`config.mk`:
```
export PLATFORM = asap7
export DESIGN_NAME = dlfloat_dot_engine_flat
export DESIGN_NICKNAME = d
export VERILOG_FILES = /design/src/rtl/dlfloat_dot_if.sv /design/src/rtl/dlfloat_dot_engine.sv /design/src/flat_wrapper.sv
export SDC_FILE = /design/constraint.sdc
export NUM_CORES = 1
export LEC_CHECK = 0
export BUFFER_PORTS_ARGS = -buffer_cell BUFx2_ASAP7_75t_R
export CORE_ASPECT_RATIO = 2
export CORE_UTILIZATION = 50
export CORNER = BC
export DETAILED_ROUTE_END_ITERATION = 6
export PLACE_DENSITY = 0.75
export SLEW_MARGIN = 25
export SYNTH_ARGS = -nofsm -noshare
export SYNTH_HDL_FRONTEND = slang
export SYNTH_SLANG_ARGS = --single-unit
```
`constraint.sdc`:
```
# times in ps, capacitances in fF
create_clock -name clk -period 2620 [get_ports clk]
set_input_delay 393 -clock clk [delete_from_list [all_inputs] [get_ports clk]]
set_output_delay 393 -clock clk [all_outputs]
set_load 3 [all_outputs]
```
`src/rtl/dlfloat_dot_if.sv`:
```
// Beat input and result output bundle for the DLFloat16 dot-product engine.
// The engine takes the slave modport; the traffic source/sink takes master.
interface dlfloat_dot_if #(
  parameter int LANES = 1,
  parameter int CNT_W = 8
);
  logic                   in_valid;
  logic                   in_ready;
  logic [16*LANES-1:0]    in_a;
  logic [16*LANES-1:0]    in_b;
  logic                   in_last;
  logic                   out_valid;
  logic                   out_ready;
  logic [15:0]            out_data;
  logic                   out_special;
  logic [CNT_W-1:0]       out_len;

  modport slave (
    input  in_valid, in_a, in_b, in_last, out_ready,
    output in_ready, out_valid, out_data, out_special, out_len
  );

  modport master (
    output in_valid, in_a, in_b, in_last, out_ready,
    input  in_ready, out_valid, out_data, out_special, out_len
  );
endinterface

```
`src/rtl/dlfloat_dot_engine.sv`:
```
// Pipelined DLFloat16 dot-product engine: multiply (S1), lane tree (S2), accumulate (S3),
// truncating arithmetic, with a single result register that back-pressures the whole pipe.
module dlfloat_dot_engine #(
  parameter int LANES = 1,
  parameter int CNT_W = 8
) (
  input logic          clk,
  input logic          rst,
  dlfloat_dot_if.slave dot
);
  localparam logic [15:0] SPECIAL = 16'hFFFF;

  function automatic logic [15:0] dl_mul(input logic [15:0] a, input logic [15:0] b);
    logic [19:0]       prod;
    logic signed [8:0] e;
    logic [8:0]        mant;
    dl_mul = 16'h0000;
    prod   = 20'({1'b1, a[8:0]}) * 20'({1'b1, b[8:0]});
    e      = $signed(9'(a[14:9]) + 9'(b[14:9]) + 9'(prod[19]) - 9'd31);
    mant   = prod[19] ? prod[18:10] : prod[17:9];
    if (a == SPECIAL || b == SPECIAL)      dl_mul = SPECIAL;
    else if (a[14:9] == 6'd0 || b[14:9] == 6'd0) dl_mul = 16'h0000;
    else if (e > 9'sd62)                   dl_mul = SPECIAL;
    else if (e < 9'sd1)                    dl_mul = 16'h0000;
    else                                   dl_mul = {a[15] ^ b[15], e[5:0], mant};
  endfunction

  // Three extra bits plus a sticky that is subtracted on effective subtraction give
  // the exact floor of the magnitude, so dropping low bits truncates toward zero.
  function automatic logic [15:0] dl_add(input logic [15:0] x, input logic [15:0] y);
    logic [15:0]       hi;
    logic [15:0]       lo;
    logic [5:0]        d;
    logic [25:0]       shifted;
    logic [12:0]       bi;
    logic              sticky;
    logic [13:0]       s;
    logic [3:0]        p;
    logic [13:0]       norm;
    logic signed [8:0] e;
    dl_add = 16'h0000;
    if (x[14:0] >= y[14:0]) begin
      hi = x;
      lo = y;
    end else begin
      hi = y;
      lo = x;
    end
    d       = hi[14:9] - lo[14:9];
    shifted = {1'b1, lo[8:0], 16'b0} >> d;
    bi      = shifted[25:13];
    sticky  = |shifted[12:0];
    if (d > 6'd25) begin
      bi     = '0;
      sticky = 1'b1;
    end
    if (hi[15] == lo[15]) s = {2'b01, hi[8:0], 3'b000} + {1'b0, bi};
    else                  s = {2'b01, hi[8:0], 3'b000} - {1'b0, bi} - {13'b0, sticky};
    p = '0;
    for (int i = 0; i < 14; i++) begin
      if (s[i]) p = 4'(i);
    end
    norm = s << (4'd13 - p);
    e    = $signed(9'(hi[14:9]) + 9'(p) - 9'd12);
    if (x == SPECIAL || y == SPECIAL) dl_add = SPECIAL;
    else if (x[14:9] == 6'd0)         dl_add = (y[14:9] == 6'd0) ? 16'h0000 : y;
    else if (y[14:9] == 6'd0)         dl_add = x;
    else if (s == 14'd0)              dl_add = 16'h0000;
    else if (e > 9'sd62)              dl_add = SPECIAL;
    else if (e < 9'sd1)               dl_add = 16'h0000;
    else                              dl_add = {hi[15], e[5:0], norm[12:4]};
  endfunction

  logic             stall;
  logic             accept;
  logic [15:0]      prod_d    [LANES];
  logic [15:0]      s1_prod_q [LANES];
  logic             s1_valid_q;
  logic             s1_last_q;
  logic             s2_valid_q;
  logic             s2_last_q;
  logic [15:0]      lane_sum_d;
  logic [15:0]      s2_sum_q;
  logic [15:0]      acc_q;
  logic [15:0]      acc_sum_d;
  logic [CNT_W-1:0] cnt_q;
  logic [CNT_W-1:0] cnt_inc_d;
  logic             out_valid_q;
  logic [15:0]      out_data_q;
  logic [CNT_W-1:0] out_len_q;

  assign stall        = out_valid_q & ~dot.out_ready;
  assign dot.in_ready = ~rst & ~stall;
  assign accept       = dot.in_valid & dot.in_ready;

  generate
    for (genvar gi = 0; gi < LANES; gi++) begin : g_mul
      assign prod_d[gi] = dl_mul(dot.in_a[16*gi +: 16], dot.in_b[16*gi +: 16]);
    end
  endgenerate

  generate
    if (LANES == 1) begin : g_tree1
      assign lane_sum_d = s1_prod_q[0];
    end else if (LANES == 2) begin : g_tree2
      assign lane_sum_d = dl_add(s1_prod_q[0], s1_prod_q[1]);
    end else begin : g_tree4
      assign lane_sum_d = dl_add(dl_add(s1_prod_q[0], s1_prod_q[1]),
                                 dl_add(s1_prod_q[2], s1_prod_q[3]));
    end
  endgenerate

  assign acc_sum_d = dl_add(acc_q, s2_sum_q);
  assign cnt_inc_d = (&cnt_q) ? cnt_q : cnt_q + CNT_W'(1);

  // Stage payloads are qualified by their valid bits and need no reset.
  always_ff @(posedge clk) begin
    if (!stall) begin
      if (accept) begin
        s1_prod_q <= prod_d;
        s1_last_q <= dot.in_last;
      end
      if (s1_valid_q) begin
        s2_sum_q  <= lane_sum_d;
        s2_last_q <= s1_last_q;
      end
    end
  end

  always_ff @(posedge clk) begin
    if (rst) begin
      s1_valid_q  <= 1'b0;
      s2_valid_q  <= 1'b0;
      acc_q       <= 16'h0000;
      cnt_q       <= '0;
      out_valid_q <= 1'b0;
      out_data_q  <= 16'h0000;
      out_len_q   <= '0;
    end else if (!stall) begin
      s1_valid_q  <= accept;
      s2_valid_q  <= s1_valid_q;
      out_valid_q <= 1'b0;
      if (s2_valid_q) begin
        if (s2_last_q) begin
          out_data_q  <= acc_sum_d;
          out_len_q   <= cnt_inc_d;
          out_valid_q <= 1'b1;
          acc_q       <= 16'h0000;
          cnt_q       <= '0;
        end else begin
          acc_q <= acc_sum_d;
          cnt_q <= cnt_inc_d;
        end
      end
    end
  end

  assign dot.out_valid   = out_valid_q;
  assign dot.out_data    = out_data_q;
  assign dot.out_len     = out_len_q;
  assign dot.out_special = (out_data_q == SPECIAL);
endmodule

```
`src/flat_wrapper.sv`:
```
// flat-port wrapper written by rule: the top's interface ports become plain ports
module dlfloat_dot_engine_flat 
#(
  parameter int LANES = 1,
  parameter int CNT_W = 8
)
  (clk, rst, dot_in_valid, dot_in_a, dot_in_b, dot_in_last, dot_out_ready, dot_in_ready, dot_out_valid, dot_out_data, dot_out_special, dot_out_len);
  dlfloat_dot_if #(.LANES(LANES), .CNT_W(CNT_W)) dot_i ();
  input logic clk;
  input logic rst;
  input wire logic [$bits(dot_i.in_valid)-1:0] dot_in_valid;
  input wire logic [$bits(dot_i.in_a)-1:0] dot_in_a;
  input wire logic [$bits(dot_i.in_b)-1:0] dot_in_b;
  input wire logic [$bits(dot_i.in_last)-1:0] dot_in_last;
  input wire logic [$bits(dot_i.out_ready)-1:0] dot_out_ready;
  output wire logic [$bits(dot_i.in_ready)-1:0] dot_in_ready;
  output wire logic [$bits(dot_i.out_valid)-1:0] dot_out_valid;
  output wire logic [$bits(dot_i.out_data)-1:0] dot_out_data;
  output wire logic [$bits(dot_i.out_special)-1:0] dot_out_special;
  output wire logic [$bits(dot_i.out_len)-1:0] dot_out_len;
  assign dot_i.in_valid = dot_in_valid;
  assign dot_i.in_a = dot_in_a;
  assign dot_i.in_b = dot_in_b;
  assign dot_i.in_last = dot_in_last;
  assign dot_i.out_ready = dot_out_ready;
  assign dot_in_ready = dot_i.in_ready;
  assign dot_out_valid = dot_i.out_valid;
  assign dot_out_data = dot_i.out_data;
  assign dot_out_special = dot_i.out_special;
  assign dot_out_len = dot_i.out_len;
  dlfloat_dot_engine #(.LANES(LANES), .CNT_W(CNT_W)) u_core (.clk(clk), .rst(rst), .dot(dot_i));
endmodule
```
`asap7_excerpts/config.mk`:
```
# Some lines of asap7/config.mk
# The design's config.mk overrides what is set with ?=.
export DONT_USE_CELLS          = *x1p*_ASAP7* *xp*_ASAP7*
export DONT_USE_CELLS          += SDF* ICG*
export PLACE_DENSITY ?= 0.60
export MIN_ROUTING_LAYER       ?= M2
export MIN_CLK_ROUTING_LAYER   ?= M4
export MAX_ROUTING_LAYER       ?= M7
```
`asap7_excerpts/tech.lef`:
```
# Some lines of asap7/lef/asap7_tech_1x_201209.lef
LAYER M2
  TYPE ROUTING ;
  DIRECTION HORIZONTAL ;
  WIDTH 0.018 ;
  PITCH 0.045 0.036 ;
END M2
LAYER M3
  TYPE ROUTING ;
  DIRECTION VERTICAL ;
  PITCH 0.036 ;
  WIDTH 0.018 ;
END M3
LAYER M4
  TYPE ROUTING ;
  DIRECTION HORIZONTAL ;
  PITCH 0.048 ;
  WIDTH 0.024 ;
END M4
LAYER M5
  TYPE ROUTING ;
  DIRECTION VERTICAL ;
  PITCH 0.048 ;
  WIDTH 0.024 ;
END M5
LAYER M6
  TYPE ROUTING ;
  DIRECTION HORIZONTAL ;
  PITCH 0.064 ;
  WIDTH 0.032 ;
END M6
LAYER M7
  TYPE ROUTING ;
  DIRECTION VERTICAL ;
  PITCH 0.064 ;
  WIDTH 0.032 ;
  TYPE ROUTING ;
  DIRECTION VERTICAL ;
END M7
# Some lines of asap7/lef/asap7sc7p5t_28_R_1x_220121a.lef
SITE asap7sc7p5t
  CLASS CORE ;
  SIZE 0.054 BY 0.270 ;
END asap7sc7p5t
```
`asap7_excerpts/setRC.tcl`:
```
# Some lines of asap7/setRC.tcl
# kohm/um and fF/um, for estimates until the routed wires are extracted.
set_layer_rc -layer M2 -resistance 4.62311E-02 -capacitance 1.84542E-01
set_layer_rc -layer M3 -resistance 3.63251E-02 -capacitance 1.53955E-01
set_layer_rc -layer M4 -resistance 2.03083E-02 -capacitance 1.89434E-01
set_layer_rc -layer M5 -resistance 1.93005E-02 -capacitance 1.71593E-01
set_layer_rc -layer M6 -resistance 1.18619E-02 -capacitance 1.76146E-01
set_layer_rc -layer M7 -resistance 1.25311E-02 -capacitance 1.47030E-01
set_wire_rc -signal -resistance 3.23151E-02 -capacitance 1.73323E-01
set_wire_rc -clock -resistance 5.13971E-02 -capacitance 1.44549E-01
```
`asap7_excerpts/cells.lib`:
```
/* An excerpt, not the whole library; the values are those that the flow read. Cells: for some kinds
   of gate, the type with the most total area after synthesis of run 1. It also covers part of the
   worst setup path after synthesis of run 1. Some of that path's arcs have their delay table, in
   full. Units and nominal conditions, the same in each file, are given once. Everything else is
   left out. */
/* asap7/lib/NLDM/asap7sc7p5t_AO_RVT_FF_nldm_211120.lib.gz */
library (asap7sc7p5t_AO_RVT_FF_nldm_211120) {
  delay_model : table_lookup;
  capacitive_load_unit (1,ff);
  leakage_power_unit : "1pW";
  time_unit : "1ps";
  voltage_unit : "1V";
  input_threshold_pct_fall : 50;
  input_threshold_pct_rise : 50;
  nom_temperature : 0;
  nom_voltage : 0.77;
  output_threshold_pct_fall : 50;
  output_threshold_pct_rise : 50;
  slew_lower_threshold_pct_fall : 10;
  slew_lower_threshold_pct_rise : 10;
  slew_upper_threshold_pct_fall : 90;
  slew_upper_threshold_pct_rise : 90;
  operating_conditions (PVT_0P77V_0C) {
    process : 1;
    temperature : 0;
    voltage : 0.77;
  }
  lu_table_template (delay_template_7x7_x1) {
    variable_1 : input_net_transition;
    variable_2 : total_output_net_capacitance;
  }
  cell (AO21x1_ASAP7_75t_R) {
    area : 0.08748;
    pin (Y) {
      direction : output;
      function : "(A1 * A2) + (B)";
      timing () {
        related_pin : "A2";
        timing_sense : positive_unate;
        timing_type : combinational;
        cell_rise (delay_template_7x7_x1) {
          index_1 ("5, 10, 20, 40, 80, 160, 320");
          index_2 ("0.72, 1.44, 2.88, 5.76, 11.52, 23.04, 46.08");
          values ( \
            "12.3905, 14.6609, 18.7278, 26.4243, 41.5564, 71.7318, 132", \
            "13.773, 16.0403, 20.1113, 27.8128, 42.9539, 73.1253, 133.401", \
            "15.9433, 18.2661, 22.3658, 30.0145, 45.1426, 75.31, 135.583", \
            "18.6427, 20.9522, 25.113, 32.9493, 48.1292, 78.3025, 138.572", \
            "22.2918, 24.644, 28.7704, 36.5386, 51.8416, 82.3442, 142.557", \
            "26.7957, 29.3292, 33.5759, 41.3537, 56.4963, 86.8103, 147.537", \
            "31.6977, 34.6586, 39.2014, 47.1008, 62.3716, 92.7601, 153.257" \
          );
        }
      }
    }
    pin (A1) {
      direction : input;
      capacitance : 0.620008;
      rise_capacitance : 0.620008;
      fall_capacitance : 0.611597;
    }
    pin (A2) {
      direction : input;
      capacitance : 0.634173;
      rise_capacitance : 0.634173;
      fall_capacitance : 0.634001;
    }
    pin (B) {
      direction : input;
      capacitance : 0.634463;
      rise_capacitance : 0.626818;
      fall_capacitance : 0.634463;
    }
  }
}
/* asap7/lib/NLDM/asap7sc7p5t_INVBUF_RVT_FF_nldm_220122.lib.gz */
library (asap7sc7p5t_INVBUF_RVT_FF_nldm_211120) {
  lu_table_template (delay_template_7x7_x1) {
    variable_1 : input_net_transition;
    variable_2 : total_output_net_capacitance;
  }
  cell (INVx1_ASAP7_75t_R) {
    area : 0.04374;
    pin (Y) {
      direction : output;
      function : "!A";
      timing () {
        related_pin : "A";
        timing_sense : negative_unate;
        timing_type : combinational;
        cell_rise (delay_template_7x7_x1) {
          index_1 ("5, 10, 20, 40, 80, 160, 320");
          index_2 ("0.72, 1.44, 2.88, 5.76, 11.52, 23.04, 46.08");
          values ( \
            "5.14806, 7.10554, 10.9386, 18.4988, 33.611, 63.8098, 124.057", \
            "6.61307, 8.77241, 12.5882, 20.1878, 35.2695, 65.3812, 125.717", \
            "8.68634, 11.5546, 16.0743, 23.6779, 38.7117, 68.7532, 129.057", \
            "11.5826, 15.3862, 21.4407, 30.6086, 45.8807, 76.0423, 136.01", \
            "15.5679, 20.7902, 28.861, 41.2033, 59.6935, 89.9615, 149.886", \
            "21.3729, 28.3053, 39.0587, 55.8996, 80.5968, 117.616, 178.899", \
            "30.1036, 39.2435, 53.6985, 75.924, 109.691, 159.007, 233.942" \
          );
        }
      }
    }
    pin (A) {
      direction : input;
      capacitance : 0.683716;
      rise_capacitance : 0.683678;
      fall_capacitance : 0.683716;
    }
  }
}
/* asap7/lib/NLDM/asap7sc7p5t_SIMPLE_RVT_FF_nldm_211120.lib.gz */
library (asap7sc7p5t_SIMPLE_RVT_FF_nldm_250407) {
  lu_table_template (delay_template_7x7) {
    variable_1 : input_net_transition;
    variable_2 : total_output_net_capacitance;
  }
  cell (AND2x2_ASAP7_75t_R) {
    area : 0.08748;
    pin (Y) {
      direction : output;
      function : "(A * B)";
      timing () {
        related_pin : "B";
        timing_sense : positive_unate;
        timing_type : combinational;
        cell_fall (delay_template_7x7) {
          index_1 ("5, 10, 20, 40, 80, 160, 320");
          index_2 ("1.44, 2.88, 5.76, 11.52, 23.04, 46.08, 92.16");
          values ( \
            "13.9294, 16.1726, 19.993, 26.9498, 40.448, 67.2566, 120.767", \
            "15.5715, 17.8149, 21.6388, 28.6146, 42.1023, 68.8939, 122.448", \
            "18.7696, 20.9977, 24.8384, 31.8057, 45.2973, 72.1149, 125.675", \
            "23.5796, 25.9486, 29.8863, 36.932, 50.426, 77.243, 130.764", \
            "30.38, 32.9329, 37.0757, 44.2087, 57.7727, 84.57, 138.107", \
            "40.1348, 43.0062, 47.404, 54.7516, 68.3536, 95.1079, 148.678", \
            "54.5025, 57.6843, 62.6229, 70.5026, 84.3015, 110.899, 164.382" \
          );
        }
      }
    }
    pin (A) {
      direction : input;
      capacitance : 0.565527;
      rise_capacitance : 0.565527;
      fall_capacitance : 0.554236;
    }
    pin (B) {
      direction : input;
      capacitance : 0.577011;
      rise_capacitance : 0.576139;
      fall_capacitance : 0.577011;
    }
  }
  cell (FAx1_ASAP7_75t_R) {
    area : 0.20412;
    cell_leakage_power : 145.43;
    leakage_power () {
      value : 145.43;
    }
    pin (CON) {
      direction : output;
      function : "(!A * !B) + (!A * !CI) + (!B * !CI)";
    }
    pin (SN) {
      direction : output;
      function : "(A * B * !CI) + (A * !B * CI) + (!A * B * CI) + (!A * !B * !CI)";
    }
    pin (A) {
      direction : input;
      capacitance : 2.04328;
      rise_capacitance : 2.04328;
      fall_capacitance : 2.0414;
    }
    pin (B) {
      direction : input;
      capacitance : 2.24198;
      rise_capacitance : 2.23871;
      fall_capacitance : 2.24198;
    }
    pin (CI) {
      direction : input;
      capacitance : 1.65129;
      rise_capacitance : 1.64904;
      fall_capacitance : 1.65129;
    }
  }
  cell (XNOR2x2_ASAP7_75t_R) {
    area : 0.16038;
    cell_leakage_power : 154.365;
    leakage_power () {
      value : 154.365;
    }
    pin (Y) {
      direction : output;
      function : "(A * B) + (!A * !B)";
    }
    pin (A) {
      direction : input;
      capacitance : 1.08224;
      rise_capacitance : 1.07583;
      fall_capacitance : 1.08224;
    }
    pin (B) {
      direction : input;
      capacitance : 1.01434;
      rise_capacitance : 1.01434;
      fall_capacitance : 0.918217;
    }
  }
}
/* asap7/lib/NLDM/asap7sc7p5t_SEQ_RVT_FF_nldm_220123.lib */
library (asap7sc7p5t_SEQ_RVT_FF_nldm_220123) {
  cell (DFFHQNx1_ASAP7_75t_R) {
    area : 0.2916;
    leakage_power () {
      value : 150.698;
    }
    pin (QN) {
      direction : output;
      function : "IQN";
    }
    pin (CLK) {
      direction : input;
      capacitance : 0.52201;
      rise_capacitance : 0.517449;
      fall_capacitance : 0.52201;
    }
    pin (D) {
      direction : input;
      capacitance : 0.62135;
      rise_capacitance : 0.62135;
      fall_capacitance : 0.619256;
    }
    ff (IQN,IQNN) {
      clocked_on : "CLK";
      next_state : "!D";
    }
  }
}
```
# After elaboration in Yosys (flattened, before gate mapping)
# Index checks and enable logic that the tools add are counted.
# word_totals
latch_bits,0
regBits,85
output_inout_bits,27
rom_bits,0
mem_count,0
wordCells,92
ramBits,0
# classes
shifts,2
multipliers,1
n_bitwise,7
mux,34
eq_ne,6
div_mod_pow,0
add_sub_neg,11
reduce_logical,14
order_cmp,6
# op_table
op,n
two-way mux 16 bit,13
== test 16 bit (second input constant),5
right shift 26 x 6 -> 26 bit,1
logical NOT 6 bit,4
two-way mux 4 bit,6
multiplier 10 x 10 -> 20 bit,1
> comparator 9 x 7 -> 1 bit (second input constant),2
< comparator 9 x 2 -> 1 bit (second input constant),2
two-way mux 8 bit,2
greater-or-equal comparator 15 bit,1
adder 13 x 13 -> 14 bit,1
logical NOT 14 bit,1
two-way mux 14 bit,1
<< shifter 14 x 4 -> 13 bit,1
subtractor 13 x 13 -> 14 bit,1
subtractor 14 x 1 -> 14 bit,1
two-way mux 13 bit,1
OR reduction 13 bit,1
two-way mux 3 bit,4
adder 9 x 1 -> 9 bit,1
two-way mux 9 bit,1
subtractor 9 x 4 -> 9 bit (second input constant),1
subtractor 9 x 5 -> 9 bit (second input constant),1
adder 8 x 1 -> 8 bit (second input constant),1
other kinds (15),27

# Depth between registers and ports, before layout
# Gate-level depths: netlist of run 1.
# depth
depth_word,31
mapped_depth,42

# Worst setup path after synthesis of run 1
# No wires, ideal clock.
# synth_timing
path_kind,input port to flip-flop
startpoint,input dot_in_b[8]
endpoint,register u_core.s1_prod_q (netlist bit u_core.lane_sum_d[10])
n_path_buf,4
path_stages,28
setup_slack_ps,1510.7
arrival_ps,1095.9
path_cell_list,BUFx2 BUFx2 NAND2x1 FAx1 FAx1 INVx1 FAx1 INVx1 FAx1 FAx1 OA22x2 OA22x2 MAJx2 AOI211x1 OA21x2 OR4x1 OA211x2 AND2x2 OA33x2 AND2x2 OA211x2 BUFx2 AOI21x1 OR2x2 AO21x1 AOI21x1 BUFx2 AOI22x1
# synth_via
elab_chain_cells,7
word_cells_on_any_way,10
# synth_rtl
item,line,text
start: declaration,flat_wrapper.sv:13,input wire logic [$bits(dot_i.in_b)-1:0] dot_in_b;
multiplier 10 x 10 -> 20 bit,dlfloat_dot_engine.sv:18,"prod = 20'({1'b1, a[8:0]}) * 20'({1'b1, b[8:0]});"
adder 9 x 1 -> 9 bit,dlfloat_dot_engine.sv:19,e = $signed(9'(a[14:9]) + 9'(b[14:9]) + 9'(prod[19]) - 9'd31);
subtractor 9 x 5 -> 9 bit,dlfloat_dot_engine.sv:19,
< comparator 9 x 2 -> 1 bit,dlfloat_dot_engine.sv:24,else if (e < 9'sd1) dl_mul = 16'h0000;
two-way mux 16 bit,dlfloat_dot_engine.sv:24,
two-way mux 16 bit,dlfloat_dot_engine.sv:23,else if (e > 9'sd62) dl_mul = SPECIAL;
two-way mux 16 bit,dlfloat_dot_engine.sv:22,else if (a[14:9] == 6'd0 || b[14:9] == 6'd0) dl_mul = 16'h0000;
end signal: assignment,dlfloat_dot_engine.sv:120,s1_prod_q <= prod_d;
end: declaration,dlfloat_dot_engine.sv:77,logic [15:0] s1_prod_q [LANES];
# Several ways; a longest one is shown, not always the timed one.
# A chain may end at the register's enable or synchronous reset.

# Worst setup path in the final report of run 1
# layout_timing
startpoint,input dot_in_b[8]
endpoint,register u_core.s1_prod_q (netlist bit u_core.lane_sum_d[7])
# Same word-level chain as after synthesis.

# Cells and area after synthesis of run 1, for the excerpt's cell types
# synth_cells_by_type
cell,n,total_area_um2
DFFHQNx1,85,24.786
FAx1,67,13.676
XNOR2x2,74,11.868
AND2x2,131,11.460
AO21x1,111,9.710
INVx1,171,7.480
other types (49),965,107.236
all cells,1604,186.216

# Cell delays on the worst setup path before layout of run 1
# No wires, ideal clock.
# synth_path_start
path_kind,input port to flip-flop
input_arrival_ps,393.0
# synth_arcs
cell,pins,edges,input_transition_ps,fanout,load_fF,arc_delay_ps,out_arrival_ps
BUFx2,A -> Y,fall -> fall,0.0,10,7.55,20.0,413.0
BUFx2,A -> Y,fall -> fall,21.6,10,7.66,26.8,439.8
NAND2x1,A -> Y,fall -> rise,22.0,1,2.24,17.5,457.3
FAx1,B -> SN,rise -> fall,21.2,1,2.24,49.9,507.2
FAx1,B -> CON,fall -> rise,39.3,1,0.68,24.1,531.3
FAx1,CON -> SN,rise -> fall,30.4,1,0.68,12.3,543.6
INVx1,A -> Y,fall -> rise,25.2,1,2.24,15.3,558.9
FAx1,B -> SN,rise -> fall,19.3,1,0.68,29.6,588.5
INVx1,A -> Y,fall -> rise,20.7,1,2.24,14.2,602.7
FAx1,B -> CON,rise -> fall,18.2,3,2.86,24.9,627.6
FAx1,CON -> SN,fall -> rise,36.6,1,1.65,21.2,648.9
FAx1,CI -> CON,rise -> fall,41.1,6,4.60,37.9,686.8
(+7 left out),n/a,n/a,n/a,n/a,n/a,n/a,n/a
OA211x2,C -> Y,fall -> fall,9.2,3,2.63,30.8,890.5
AND2x2,A -> Y,fall -> fall,14.3,1,0.61,16.6,907.1
OA33x2,B1 -> Y,fall -> fall,5.4,2,1.66,26.7,933.8
AND2x2,B -> Y,fall -> fall,12.7,1,0.57,15.1,948.8
OA211x2,A2 -> Y,fall -> fall,5.3,1,0.58,20.7,969.5
BUFx2,A -> Y,fall -> fall,9.1,6,5.06,19.8,989.3
AOI21x1,A1 -> Y,fall -> rise,15.6,3,2.22,13.3,1002.6
OR2x2,B -> Y,rise -> rise,19.6,1,0.63,16.4,1019.0
AO21x1,A2 -> Y,rise -> rise,8.1,2,2.48,18.5,1037.5
AOI21x1,B -> Y,rise -> fall,18.6,5,3.09,13.7,1051.1
BUFx2,A -> Y,fall -> fall,21.4,10,11.03,30.8,1082.0
AOI22x1,B1 -> Y,fall -> rise,30.1,1,0.62,13.9,1095.9
# synth_path_end
arrival_ps,1095.9
required_time_ps,2606.6
setup_slack_ps,1510.7

==> impl_metrics.csv, run 1 <==
group,metric,value,unit
cells_and_area,area_delta_synth_final,2.012,%
sta,min_period_over_period,43.27,%
cells_and_area,drive_gt1_share,37.39,%
synthesis,mappedNetlistNets,1708,
sta,slew_viol_final,0,
clock_network,cts.sinks,85,
sta,tightest_slew,210.1,ps
critical_path,r2r_slack,1585,ps
critical_path,cp_top_family,"compound AO/OA/AOI/OAI gates",
synthesis,synthTopCellsByCount,"INVx1, AND2x2, NAND2x1",
grt,grt_pass1_vias,13524,
detailed_routing,vias,14001,
sta,finClkSkew,2.567,ps
placed_design,place_hpwl,3.479,mm
critical_path,crit_path_end_kind,"flip-flop",
critical_path,worst_path_most_repeated_cell,"FAx1",
sta,fmax,0.8821,GHz
sta,relSlewSlack,34.34,%
clock_network,htreeDepth,3,
floorplan,start_util,50.68,%
cells_and_area,final.fill_count,1948,
cells_and_area,final_cell_area,190.0,um2
clock_network,cts_tree,"done",
placed_design,placed_area,187.7,um2
clock_network,cts_hold_buf,0,
critical_path,cp_max_fo,24,
synthesis,ys_ff_latch,85,
detailed_routing,wl_per_cell,2.314,um
synthesis,ys_seq_area_share,13.31,%
critical_path,crit_path_max_incr_delay,68,ps
synthesis,synth_area,186.2,um2
floorplan,die_w,15.65,um
placed_design,portBuffers,63,
clock_network,post-cts-setup-buffer-count,0,
floorplan,die_area,458.3,um2
synthesis,synth_most_common_cell,"INVx1",
clock_network,cts_inserted_buffers,9,
detailed_routing,first_pass_iters,4,
grt,grt_pass1_wl,6.455,mm
critical_path,required,2647,ps
synthesis,async_flop_share,0,%
sta,setup_viol,0,
grt,track_usage,10.65,%
critical_path,critical_path_buf_inv_count,3,
floorplan,ios,64,
clock_network,clkTransAtPathRegs,12,ps
synthesis,synth_top_area_share,13.31,%
synthesis,synth_area_leader_cell,"DFFHQNx1",
synthesis,syn_inst,1604,
floorplan,row_count,100,
detailed_routing,ant_nets,0,
sta,setup_tns,0,ps
clock_network,clockBufferDepth,2,
outcome,outcome,"completed",
sta,rsz0062_at_grt,"false",
critical_path,start_kind,"input port",
detailed_routing,drc,0,
floorplan,core,367.4,um2
clock_network,clock_latency,42,ps
detailed_routing,totalWireLength,4.096,mm
power,leakage,127.1,nW
clock_network,ctsResizeCount,0,
synthesis,avgSynthCellArea,0.1161,um2
detailed_routing,initialDrtViolationCount,296,
synthesis,ys_top_cells_by_area,"DFFHQNx1, FAx1, XNOR2x2",
synthesis,synth_top_flop_cell,"DFFHQNx1",
floorplan,chipHeight,29.29,um
job,cap_violations,0,
critical_path,path_class,"input port to flip-flop",
critical_path,cpMaxStageDelayCell,"FAx1",
critical_path,worstPathArrival,1160,ps
synthesis,synth_warnings,1,
power,ir_drop,0.001046,V
placed_design,gp_congestion,0.6323,
grt,grt_overflow,0,
clock_network,cts-root-buf,"BUFx8",
synthesis,yosysUniqueCellTypes,55,
worst_hold_path,timing.hold.worst.class,"flip-flop to flip-flop",
detailed_routing,vias_per_cell,7.910,
cells_and_area,finalNetCount,1670,
placed_design,post-place-ws,1448,ps
sta,fin_crit,1134,ps
cells_and_area,antenna_cells,0,
power,power_density,3134,mW/mm2
sta,hold_violations,0,
grt,grt_max_degree,39,
sta,setup_ws,1486,ps
[registers in the layout, indices dropped and copies added, names as in the netlist, 8 cells and up]
register,count
u_core.acc_q,16
u_core.cnt_q,8
u_core.dot.out_data,16
u_core.dot.out_len,8
u_core.lane_sum_d,16
u_core.s2_sum_q,16
[routing by layer]
metal	vias up	global-route usage (%)	routed length [um]
M7	-	0	0
M6	0	0	0
M5	0	3.599	197
M4	136	1.271	239
M3	702	28.30	2556
M2	7805	17.06	1103
M1	5358	-	-
[path summary, 6_finish.rpt]
kind	to	depth (start not counted)	startpoint
min reg2reg	u_core.lane_sum_d[4]	1	u_core.lane_sum_d[4]
min	u_core.lane_sum_d[4]	1	u_core.lane_sum_d[4]
max reg2reg	u_core.dot.out_data[8]	33	u_core.s2_sum_q[9]
max	u_core.lane_sum_d[7]	26	dot_in_b[8]
[report_power, final]
group	internal, mW	total, mW	switching [mW]
clock	0.0197	0.0379	0.0182
combinational	0.239	0.476	0.237
sequential	0.0650	0.0811	0.0161
total	0.324	0.595	0.272
[metrics by stage]
stage	utilization [%]	hold WS, ps	instances	total power, mW
after CTS	51.70	35.19	1770	0.5949
after detailed placement	51.08	34.97	1755	0.5571
after floorplan	-	33.88	1604	0.5257
after global routing	51.70	35.69	1770	0.6148
final	51.70	35.02	1770	0.5954
after global placement	51.08	34.74	1755	0.5537
[worst register-to-register path: cells and delay by family, from the launching register on]
kind	cells	stage delay, ps
AOI/OAI and AO/OA	18	513
and+or+nand+nor	9	241
xor gates and xnor gates	3	129
DFF	1	68
adders and majority gates	2	52
buffers and inverters	1	18
[cell type report]
cell class | count | area (um2) | share of cell area [%]
clock buffer | 11 | 1.881 | 0.9901
clock inverter | 4 | 0.3937 | 0.2072
inverter | 172 | 7.552 | 3.976
multi-input combinational | 1234 | 144.8 | 76.25
sequential | 85 | 24.79 | 13.05
tap | 200 | 5.832 | 3.070
timing repair buffer | 64 | 4.680 | 2.464
[logic make-up after synthesis]
family / share of synthesized area (%)
buf+inv: 8.910
fa+ha+maj: 8.824
xor+xnor: 9.145
simple gates: 25.93
flops: 13.31
compound gates: 33.88
[layout by cell type, fill, tap and decap left out, types with 3 or more instances in the layout]
master	n
AOI21x1	50
BUFx8	9
BUFx2	64
MAJx2	21
AOI221x1	5
NAND3x1	6
NAND2x1	124
NOR2x1	62
OA21x2	95
OA211x2	44
AO211x2	11
OR5x1	8
AOI22x1	20
OR3x1	51
AND2x2	131
FAx1	67
AOI211x1	15
AO32x1	17
OA33x2	3
OA31x2	7
DFFHQNx1	85
AND5x1	8
AO221x1	20
AND4x1	21
AO21x1	111
NOR3x1	10
AO31x2	7
OR2x2	51
AO22x1	11
OAI22x1	35
AND3x1	30
OAI21x1	39
OA22x2	17
XOR2x2	30
INVx1	171
OR4x1	15
XNOR2x2	74
Power figures use the tool's default switching activity.
==> inputs of run 2 (changes only) <==
--- a/config.mk
+++ b/config.mk
@@ -5,6 +5,7 @@
 export SDC_FILE = /design/constraint.sdc
 export NUM_CORES = 1
 export LEC_CHECK = 0
+export ABC_AREA = 1
 export BUFFER_PORTS_ARGS = -buffer_cell BUFx2_ASAP7_75t_R
 export CORE_ASPECT_RATIO = 2
 export CORE_UTILIZATION = 50
==> constraint.sdc (replaced) <==
# times in ps, capacitances in fF
create_clock -name clk -period 1135 [get_ports clk]
set_input_delay 170.25 -clock clk [delete_from_list [all_inputs] [get_ports clk]]
set_output_delay 170.25 -clock clk [all_outputs]
set_load 3 [all_outputs]
==> impl_metrics.csv, run 2 <==
group,metric,value,unit
sta,hold_violations,0,
critical_path,worst_path_most_repeated_cell,"OAI21x1",
synthesis,synth_top_flop_cell,"DFFHQNx1",
worst_hold_path,min_path_cells,1,
synthesis,synthTopCellsByCount,"INVx1, NAND2x1, NOR2x1",
critical_path,crit_path_max_incr_delay,55,ps
synthesis,avgSynthCellArea,0.1077,um2
floorplan,die_w,15.97,um
sta,rsz0062_at_grt,"false",
placed_design,place_hpwl,3.789,mm
critical_path,required,1165,ps
critical_path,worstPathArrival,1072,ps
cells_and_area,layout_common_cells,"INVx1, NAND2x1, NOR2x1",
floorplan,ios,64,
power,leakage,133.3,nW
detailed_routing,vias_per_cell,6.899,
detailed_routing,drc,0,
sta,finClkSkew,2.689,ps
clock_network,post-cts-setup-buffer-count,0,
sta,tightest_slew,222.5,ps
sta,min_period_over_period,91.82,%
cells_and_area,multi_input_area,151.4,um2
power,ir_drop,0.002763,V
grt,grt_pass1_wl,6.725,mm
outcome,outcome,"completed",
worst_hold_path,timing.hold.worst.class,"flip-flop to flip-flop",
critical_path,cp_top_family,"simple AND/OR/NAND/NOR gates",
sta,setup_tns,0,ps
grt,grt_pass1_vias,14050,
placed_design,post-place-ws,106.1,ps
critical_path,worstReg2RegStart,"u_core.s2_sum_q[9]",
detailed_routing,m3_length,2.712,mm
critical_path,rr_worst_depth,45,
cells_and_area,fin_util,52.27,%
synthesis,mappedNetlistNets,1917,
detailed_routing,wl_per_cell,2.094,um
worst_hold_path,min_to,"u_core.dot.out_data[8]",
sta,slew_viol_final,0,
power,finalPower,1.556,mW
detailed_routing,totalWireLength,4.243,mm
cells_and_area,drive_gt1_share,22.75,%
synthesis,syn_inst,1813,
clock_network,clockBufferDepth,2,
clock_network,cts_hold_buf,0,
cells_and_area,register_area,24.79,um2
clock_network,clock_latency,43,ps
power,power_density,7685,mW/mm2
floorplan,row_count,103,
sta,fmax,0.9595,GHz
synthesis,synth_top_area_share,12.69,%
detailed_routing,route.m4.wl,181,um
sta,setup_ws,92.84,ps
clock_network,cts_inserted_buffers,9,
floorplan,chipHeight,29.95,um
floorplan,start_util,50.40,%
floorplan,core,387.4,um2
clock_network,clkTransAtPathRegs,14,ps
critical_path,critical_path_buf_inv_count,7,
cells_and_area,final.fill_count,2069,
clock_network,cts-root-buf,"BUFx8",
clock_network,cts.sinks,85,
detailed_routing,m2_length,1.057,mm
sta,relSlewSlack,30.48,%
placed_design,dp_cells,2010,
critical_path,crit_path_end_kind,"flip-flop",
cells_and_area,antenna_cells,0,
synthesis,async_flop_share,0,%
sta,fin_crit,1042,ps
synthesis,synth_area_leader_cell,"DFFHQNx1",
placed_design,portBuffers,63,
critical_path,cpMaxStageDelayCell,"DFFHQNx1",
grt,grt_overflow,0,
worst_hold_path,min_from,"u_core.dot.out_data[8]",
synthesis,ys_seq_area_share,12.69,%
synthesis,synth_most_common_cell,"INVx1",
job,cap_violations,0,
detailed_routing,vias,13978,
detailed_routing,initialDrtViolationCount,266,
cells_and_area,mostFrequentLayoutCell,"INVx1",
cells_and_area,area_delta_synth_final,3.718,%
synthesis,ys_top_cells_by_area,"DFFHQNx1, NAND2x1, OAI21x1",
detailed_routing,first_pass_iters,4,
critical_path,r2r_slack,93,ps
sta,setup_viol,0,
clock_network,ctsResizeCount,0,
synthesis,synth_area,195.3,um2
clock_network,cts_tree,"done",
cells_and_area,finalNetCount,1919,
grt,grt_max_degree,36,
critical_path,start_kind,"flip-flop",
detailed_routing,ant_nets,0,
critical_path,path_class,"flip-flop to flip-flop",
synthesis,ys_ff_latch,85,
clock_network,htreeDepth,3,
critical_path,cp_max_fo,27,
synthesis,synth_warnings,1,
cells_and_area,fin_cells,2026,
grt,track_usage,10.83,%
placed_design,gp_congestion,0.6459,
floorplan,die_area,478.3,um2
synthesis,yosysUniqueCellTypes,43,
critical_path,r2r_end,"u_core.acc_q[2]",
## run 2: final cells by class
type / count / share of cell area, %
multi-input combinational: 1362 / 74.75
clock inverter: 5 / 0.3383
clock buffer: 11 / 1.029
inverter: 293 / 6.371
timing repair buffer: 64 / 2.311
tap: 206 / 2.966
sequential: 85 / 12.24
## run 2: cells by family after synthesis
group	synth area share, %
AND/OR/NAND/NOR	35.00
AO/OA/AOI/OAI	26.69
buffers and inverters	9.781
XOR/XNOR	8.557
flip-flops	12.69
adder cells (fa/ha/maj)	7.272
## run 2: routing by layer
| layer | GRT usage, % | up-vias | share of wire [%] |
|---|---|---|---|
| M7 | 0.9104 | - | 1.0 |
| M6 | 0.02595 | 8 | 0.047 |
| M5 | 4.423 | 10 | 5.8 |
| M4 | 1.294 | 157 | 4.3 |
| M3 | 29.43 | 518 | 64 |
| M2 | 15.39 | 7648 | 25 |
| M1 | - | 5637 | - |
## run 2: worst max-delay path by stage
stage,startpoint,end,slack [ps],cells after the start
finish,u_core.s2_sum_q[9],u_core.acc_q[2],93,45
global route,u_core.s2_sum_q[9],u_core.acc_q[2],53,41
CTS,u_core.s2_sum_q[9],u_core.acc_q[5],99,41
detailed placement,u_core.s2_sum_q[9],u_core.acc_q[5],106,41
global placement,u_core.s2_sum_q[9],u_core.acc_q[2],123,45
floorplan,u_core.s2_sum_q[11],u_core.acc_q[0],272,42
## run 2: metrics by stage
step                hold WS (ps)  area (um2)
floorplan                  34.03       195.3
global placement           34.78       199.8
detailed placement         35.16       199.8
CTS                        35.43       202.5
global route               35.96       202.5
finish                     35.17       202.5
## run 2: report_power, final
| part | switching, mW | total, mW | internal [mW] |
|---|---|---|---|
| Combinational | 0.757 | 1.29 | 0.529 |
| Clock | 0.0461 | 0.0980 | 0.0520 |
| Sequential | 0.0238 | 0.172 | 0.148 |
==> inputs of run 3 (changes only) <==
--- a/config.mk
+++ b/config.mk
@@ -6,12 +6,14 @@
 export NUM_CORES = 1
 export LEC_CHECK = 0
 export ABC_AREA = 1
-export BUFFER_PORTS_ARGS = -buffer_cell BUFx2_ASAP7_75t_R
+export CELL_PAD_IN_SITES_DETAIL_PLACEMENT = 1
+export CELL_PAD_IN_SITES_GLOBAL_PLACEMENT = 2
 export CORE_ASPECT_RATIO = 2
-export CORE_UTILIZATION = 50
+export CORE_UTILIZATION = 41
 export CORNER = BC
 export DETAILED_ROUTE_END_ITERATION = 6
-export PLACE_DENSITY = 0.75
+export DONT_BUFFER_PORTS = 1
+export PLACE_DENSITY = 0.89
 export SLEW_MARGIN = 25
 export SYNTH_ARGS = -nofsm -noshare
 export SYNTH_HDL_FRONTEND = slang
==> impl_metrics.csv, run 3 (synthesis results as in run 2) <==
group,metric,value,unit
cells_and_area,antenna_cells,0,
cells_and_area,final_cell_area,198.7,um2
sta,holdWs,35.60,ps
floorplan,row_count,114,
worst_hold_path,timing.hold.worst.class,"flip-flop to flip-flop",
placed_design,place_hpwl,3.584,mm
clock_network,ctsResizeCount,0,
placed_design,portBuffers,0,
clock_network,post-cts-setup-buffer-count,0,
floorplan,die_area,572.8,um2
cells_and_area,drive_gt1_share,19.98,%
critical_path,worstReg2RegStart,"u_core.s2_sum_q[9]",
critical_path,cp_max_fo,22,
detailed_routing,ant_nets,0,
detailed_routing,wl_per_cell,2.162,um
clock_network,cts-root-buf,"BUFx8",
grt,grt_overflow,0,
critical_path,r2r_end,"u_core.dot.out_data[2]",
sta,fin_crit,1043,ps
grt,grt_pass1_wl,6.881,mm
cells_and_area,fin_util,41.95,%
sta,hold_violations,0,
floorplan,die_w,17.43,um
critical_path,crit_path_max_incr_delay,63,ps
critical_path,r2r_slack,92,ps
worst_hold_path,min_path_cells,1,
cells_and_area,fin_cells,1985,
clock_network,cts_tree,"done",
placed_design,placed_area,195.8,um2
sta,relSlewSlack,33.25,%
worst_hold_path,min_to,"u_core.dot.out_data[14]",
placed_design,dp_cells,1969,
detailed_routing,vias,13890,
critical_path,path_class,"flip-flop to flip-flop",
detailed_routing,initialDrtViolationCount,281,
floorplan,chipHeight,32.86,um
sta,setup_tns,0,ps
critical_path,rr_worst_depth,41,
sta,tightest_slew,213.6,ps
clock_network,cts_hold_buf,0,
sta,fmax,0.9585,GHz
outcome,outcome,"completed",
critical_path,crit_path_end_kind,"flip-flop",
cells_and_area,finalNetCount,1856,
cells_and_area,layout_common_cells,"INVx1, NAND2x1, NOR2x1",
critical_path,required,1164,ps
floorplan,core,473.7,um2
clock_network,clockBufferDepth,2,
detailed_routing,vias_per_cell,6.997,
sta,min_period_over_period,91.92,%
clock_network,cts_inserted_buffers,9,
cells_and_area,area_delta_synth_final,1.754,%
job,cap_violations,0,
floorplan,ios,64,
detailed_routing,first_pass_iters,4,
clock_network,clock_latency,43,ps
clock_network,cts.sinks,85,
critical_path,cpMaxStageDelayCell,"XOR2x2",
sta,setup_viol,0,
worst_hold_path,min_from,"u_core.dot.out_data[14]",
floorplan,start_util,41.22,%
power,leakage,130.4,nW
power,ir_drop,0.002312,V
power,power_density,7813,mW/mm2
sta,finClkSkew,3.410,ps
placed_design,gp_congestion,0.5905,
detailed_routing,totalWireLength,4.292,mm
critical_path,worstPathArrival,1072,ps
grt,track_usage,9.197,%
sta,rsz0062_at_grt,"false",
grt,grt_max_degree,36,
detailed_routing,drc,0,
grt,grt_pass1_vias,13801,
sta,slew_viol_final,0,
clock_network,clkTransAtPathRegs,15,ps
critical_path,start_kind,"flip-flop",
clock_network,htreeDepth,3,
cells_and_area,mostFrequentLayoutCell,"INVx1",
[run 3: changes by cell type in the layout (fill, tap and decap cells not counted)]
cell,before,now
BUFx2,64,1
BUFx24,1,2
BUFx4f,0,1
CKINVDCx5p33,1,0
INVx6,1,0
[run 3: worst max-delay path by stage]
stage                     slack [ps]                start                endpoint  cells past startpoint
final                             92   u_core.s2_sum_q[9]  u_core.dot.out_data[2]                     41
after global routing              48   u_core.s2_sum_q[9]  u_core.dot.out_data[0]                     41
after CTS                         92   u_core.s2_sum_q[9]  u_core.dot.out_data[2]                     41
after detailed placement          95   u_core.s2_sum_q[9]         u_core.acc_q[1]                     41
after global placement           116   u_core.s2_sum_q[9]         u_core.acc_q[3]                     41
after floorplan                  272  u_core.s2_sum_q[11]         u_core.acc_q[0]                     42
[run 3: through the flow]
step / worst slack, ps / power, mW
3_3_place_gp: 116.5 / 1.448
2_1_floorplan: 272.0 / 1.361
4_1_cts: 91.59 / 1.562
3_5_place_dp: 94.73 / 1.453
6_report: 91.76 / 1.552
5_1_grt: 48.06 / 1.621
[run 3: routing by layer]
layer  vias up  track usage (%)  wire [um]
M7           -                0          0
M6           0                0          0
M5           0            1.436         77
M4          55            1.321        215
M3         437            21.29       2360
M2        7884            19.85       1639
M1        5514                -          -
[run 3: worst max-delay path: cells and delay by family (launching register included)]
family	cells	cell delay, ps
AO/OA/AOI/OAI	16	302
buffers and inverters	3	91
flip-flops	1	54
adder cells (fa/ha/maj)	2	71
AND/OR/NAND/NOR	17	346
XOR/XNOR	3	145
[run 3: cell type report]
class                   instances  area, um2
repair buffers                  1    0.08748
multi-input cells            1362      151.4
well taps                     228      6.648
clock inverters                 3     0.2479
flip-flops and latches         85      24.79
inverters                     293      12.90
clock buffers                  13      2.639
fillers                      3252      275.0
[run 3: where the power goes]
part           switching (mW)  total (mW)  internal (mW)  leakage, nW
clock                  0.0435       0.108         0.0641         2.59
sequential             0.0240       0.172          0.148         13.3
combinational           0.747        1.27          0.525          114
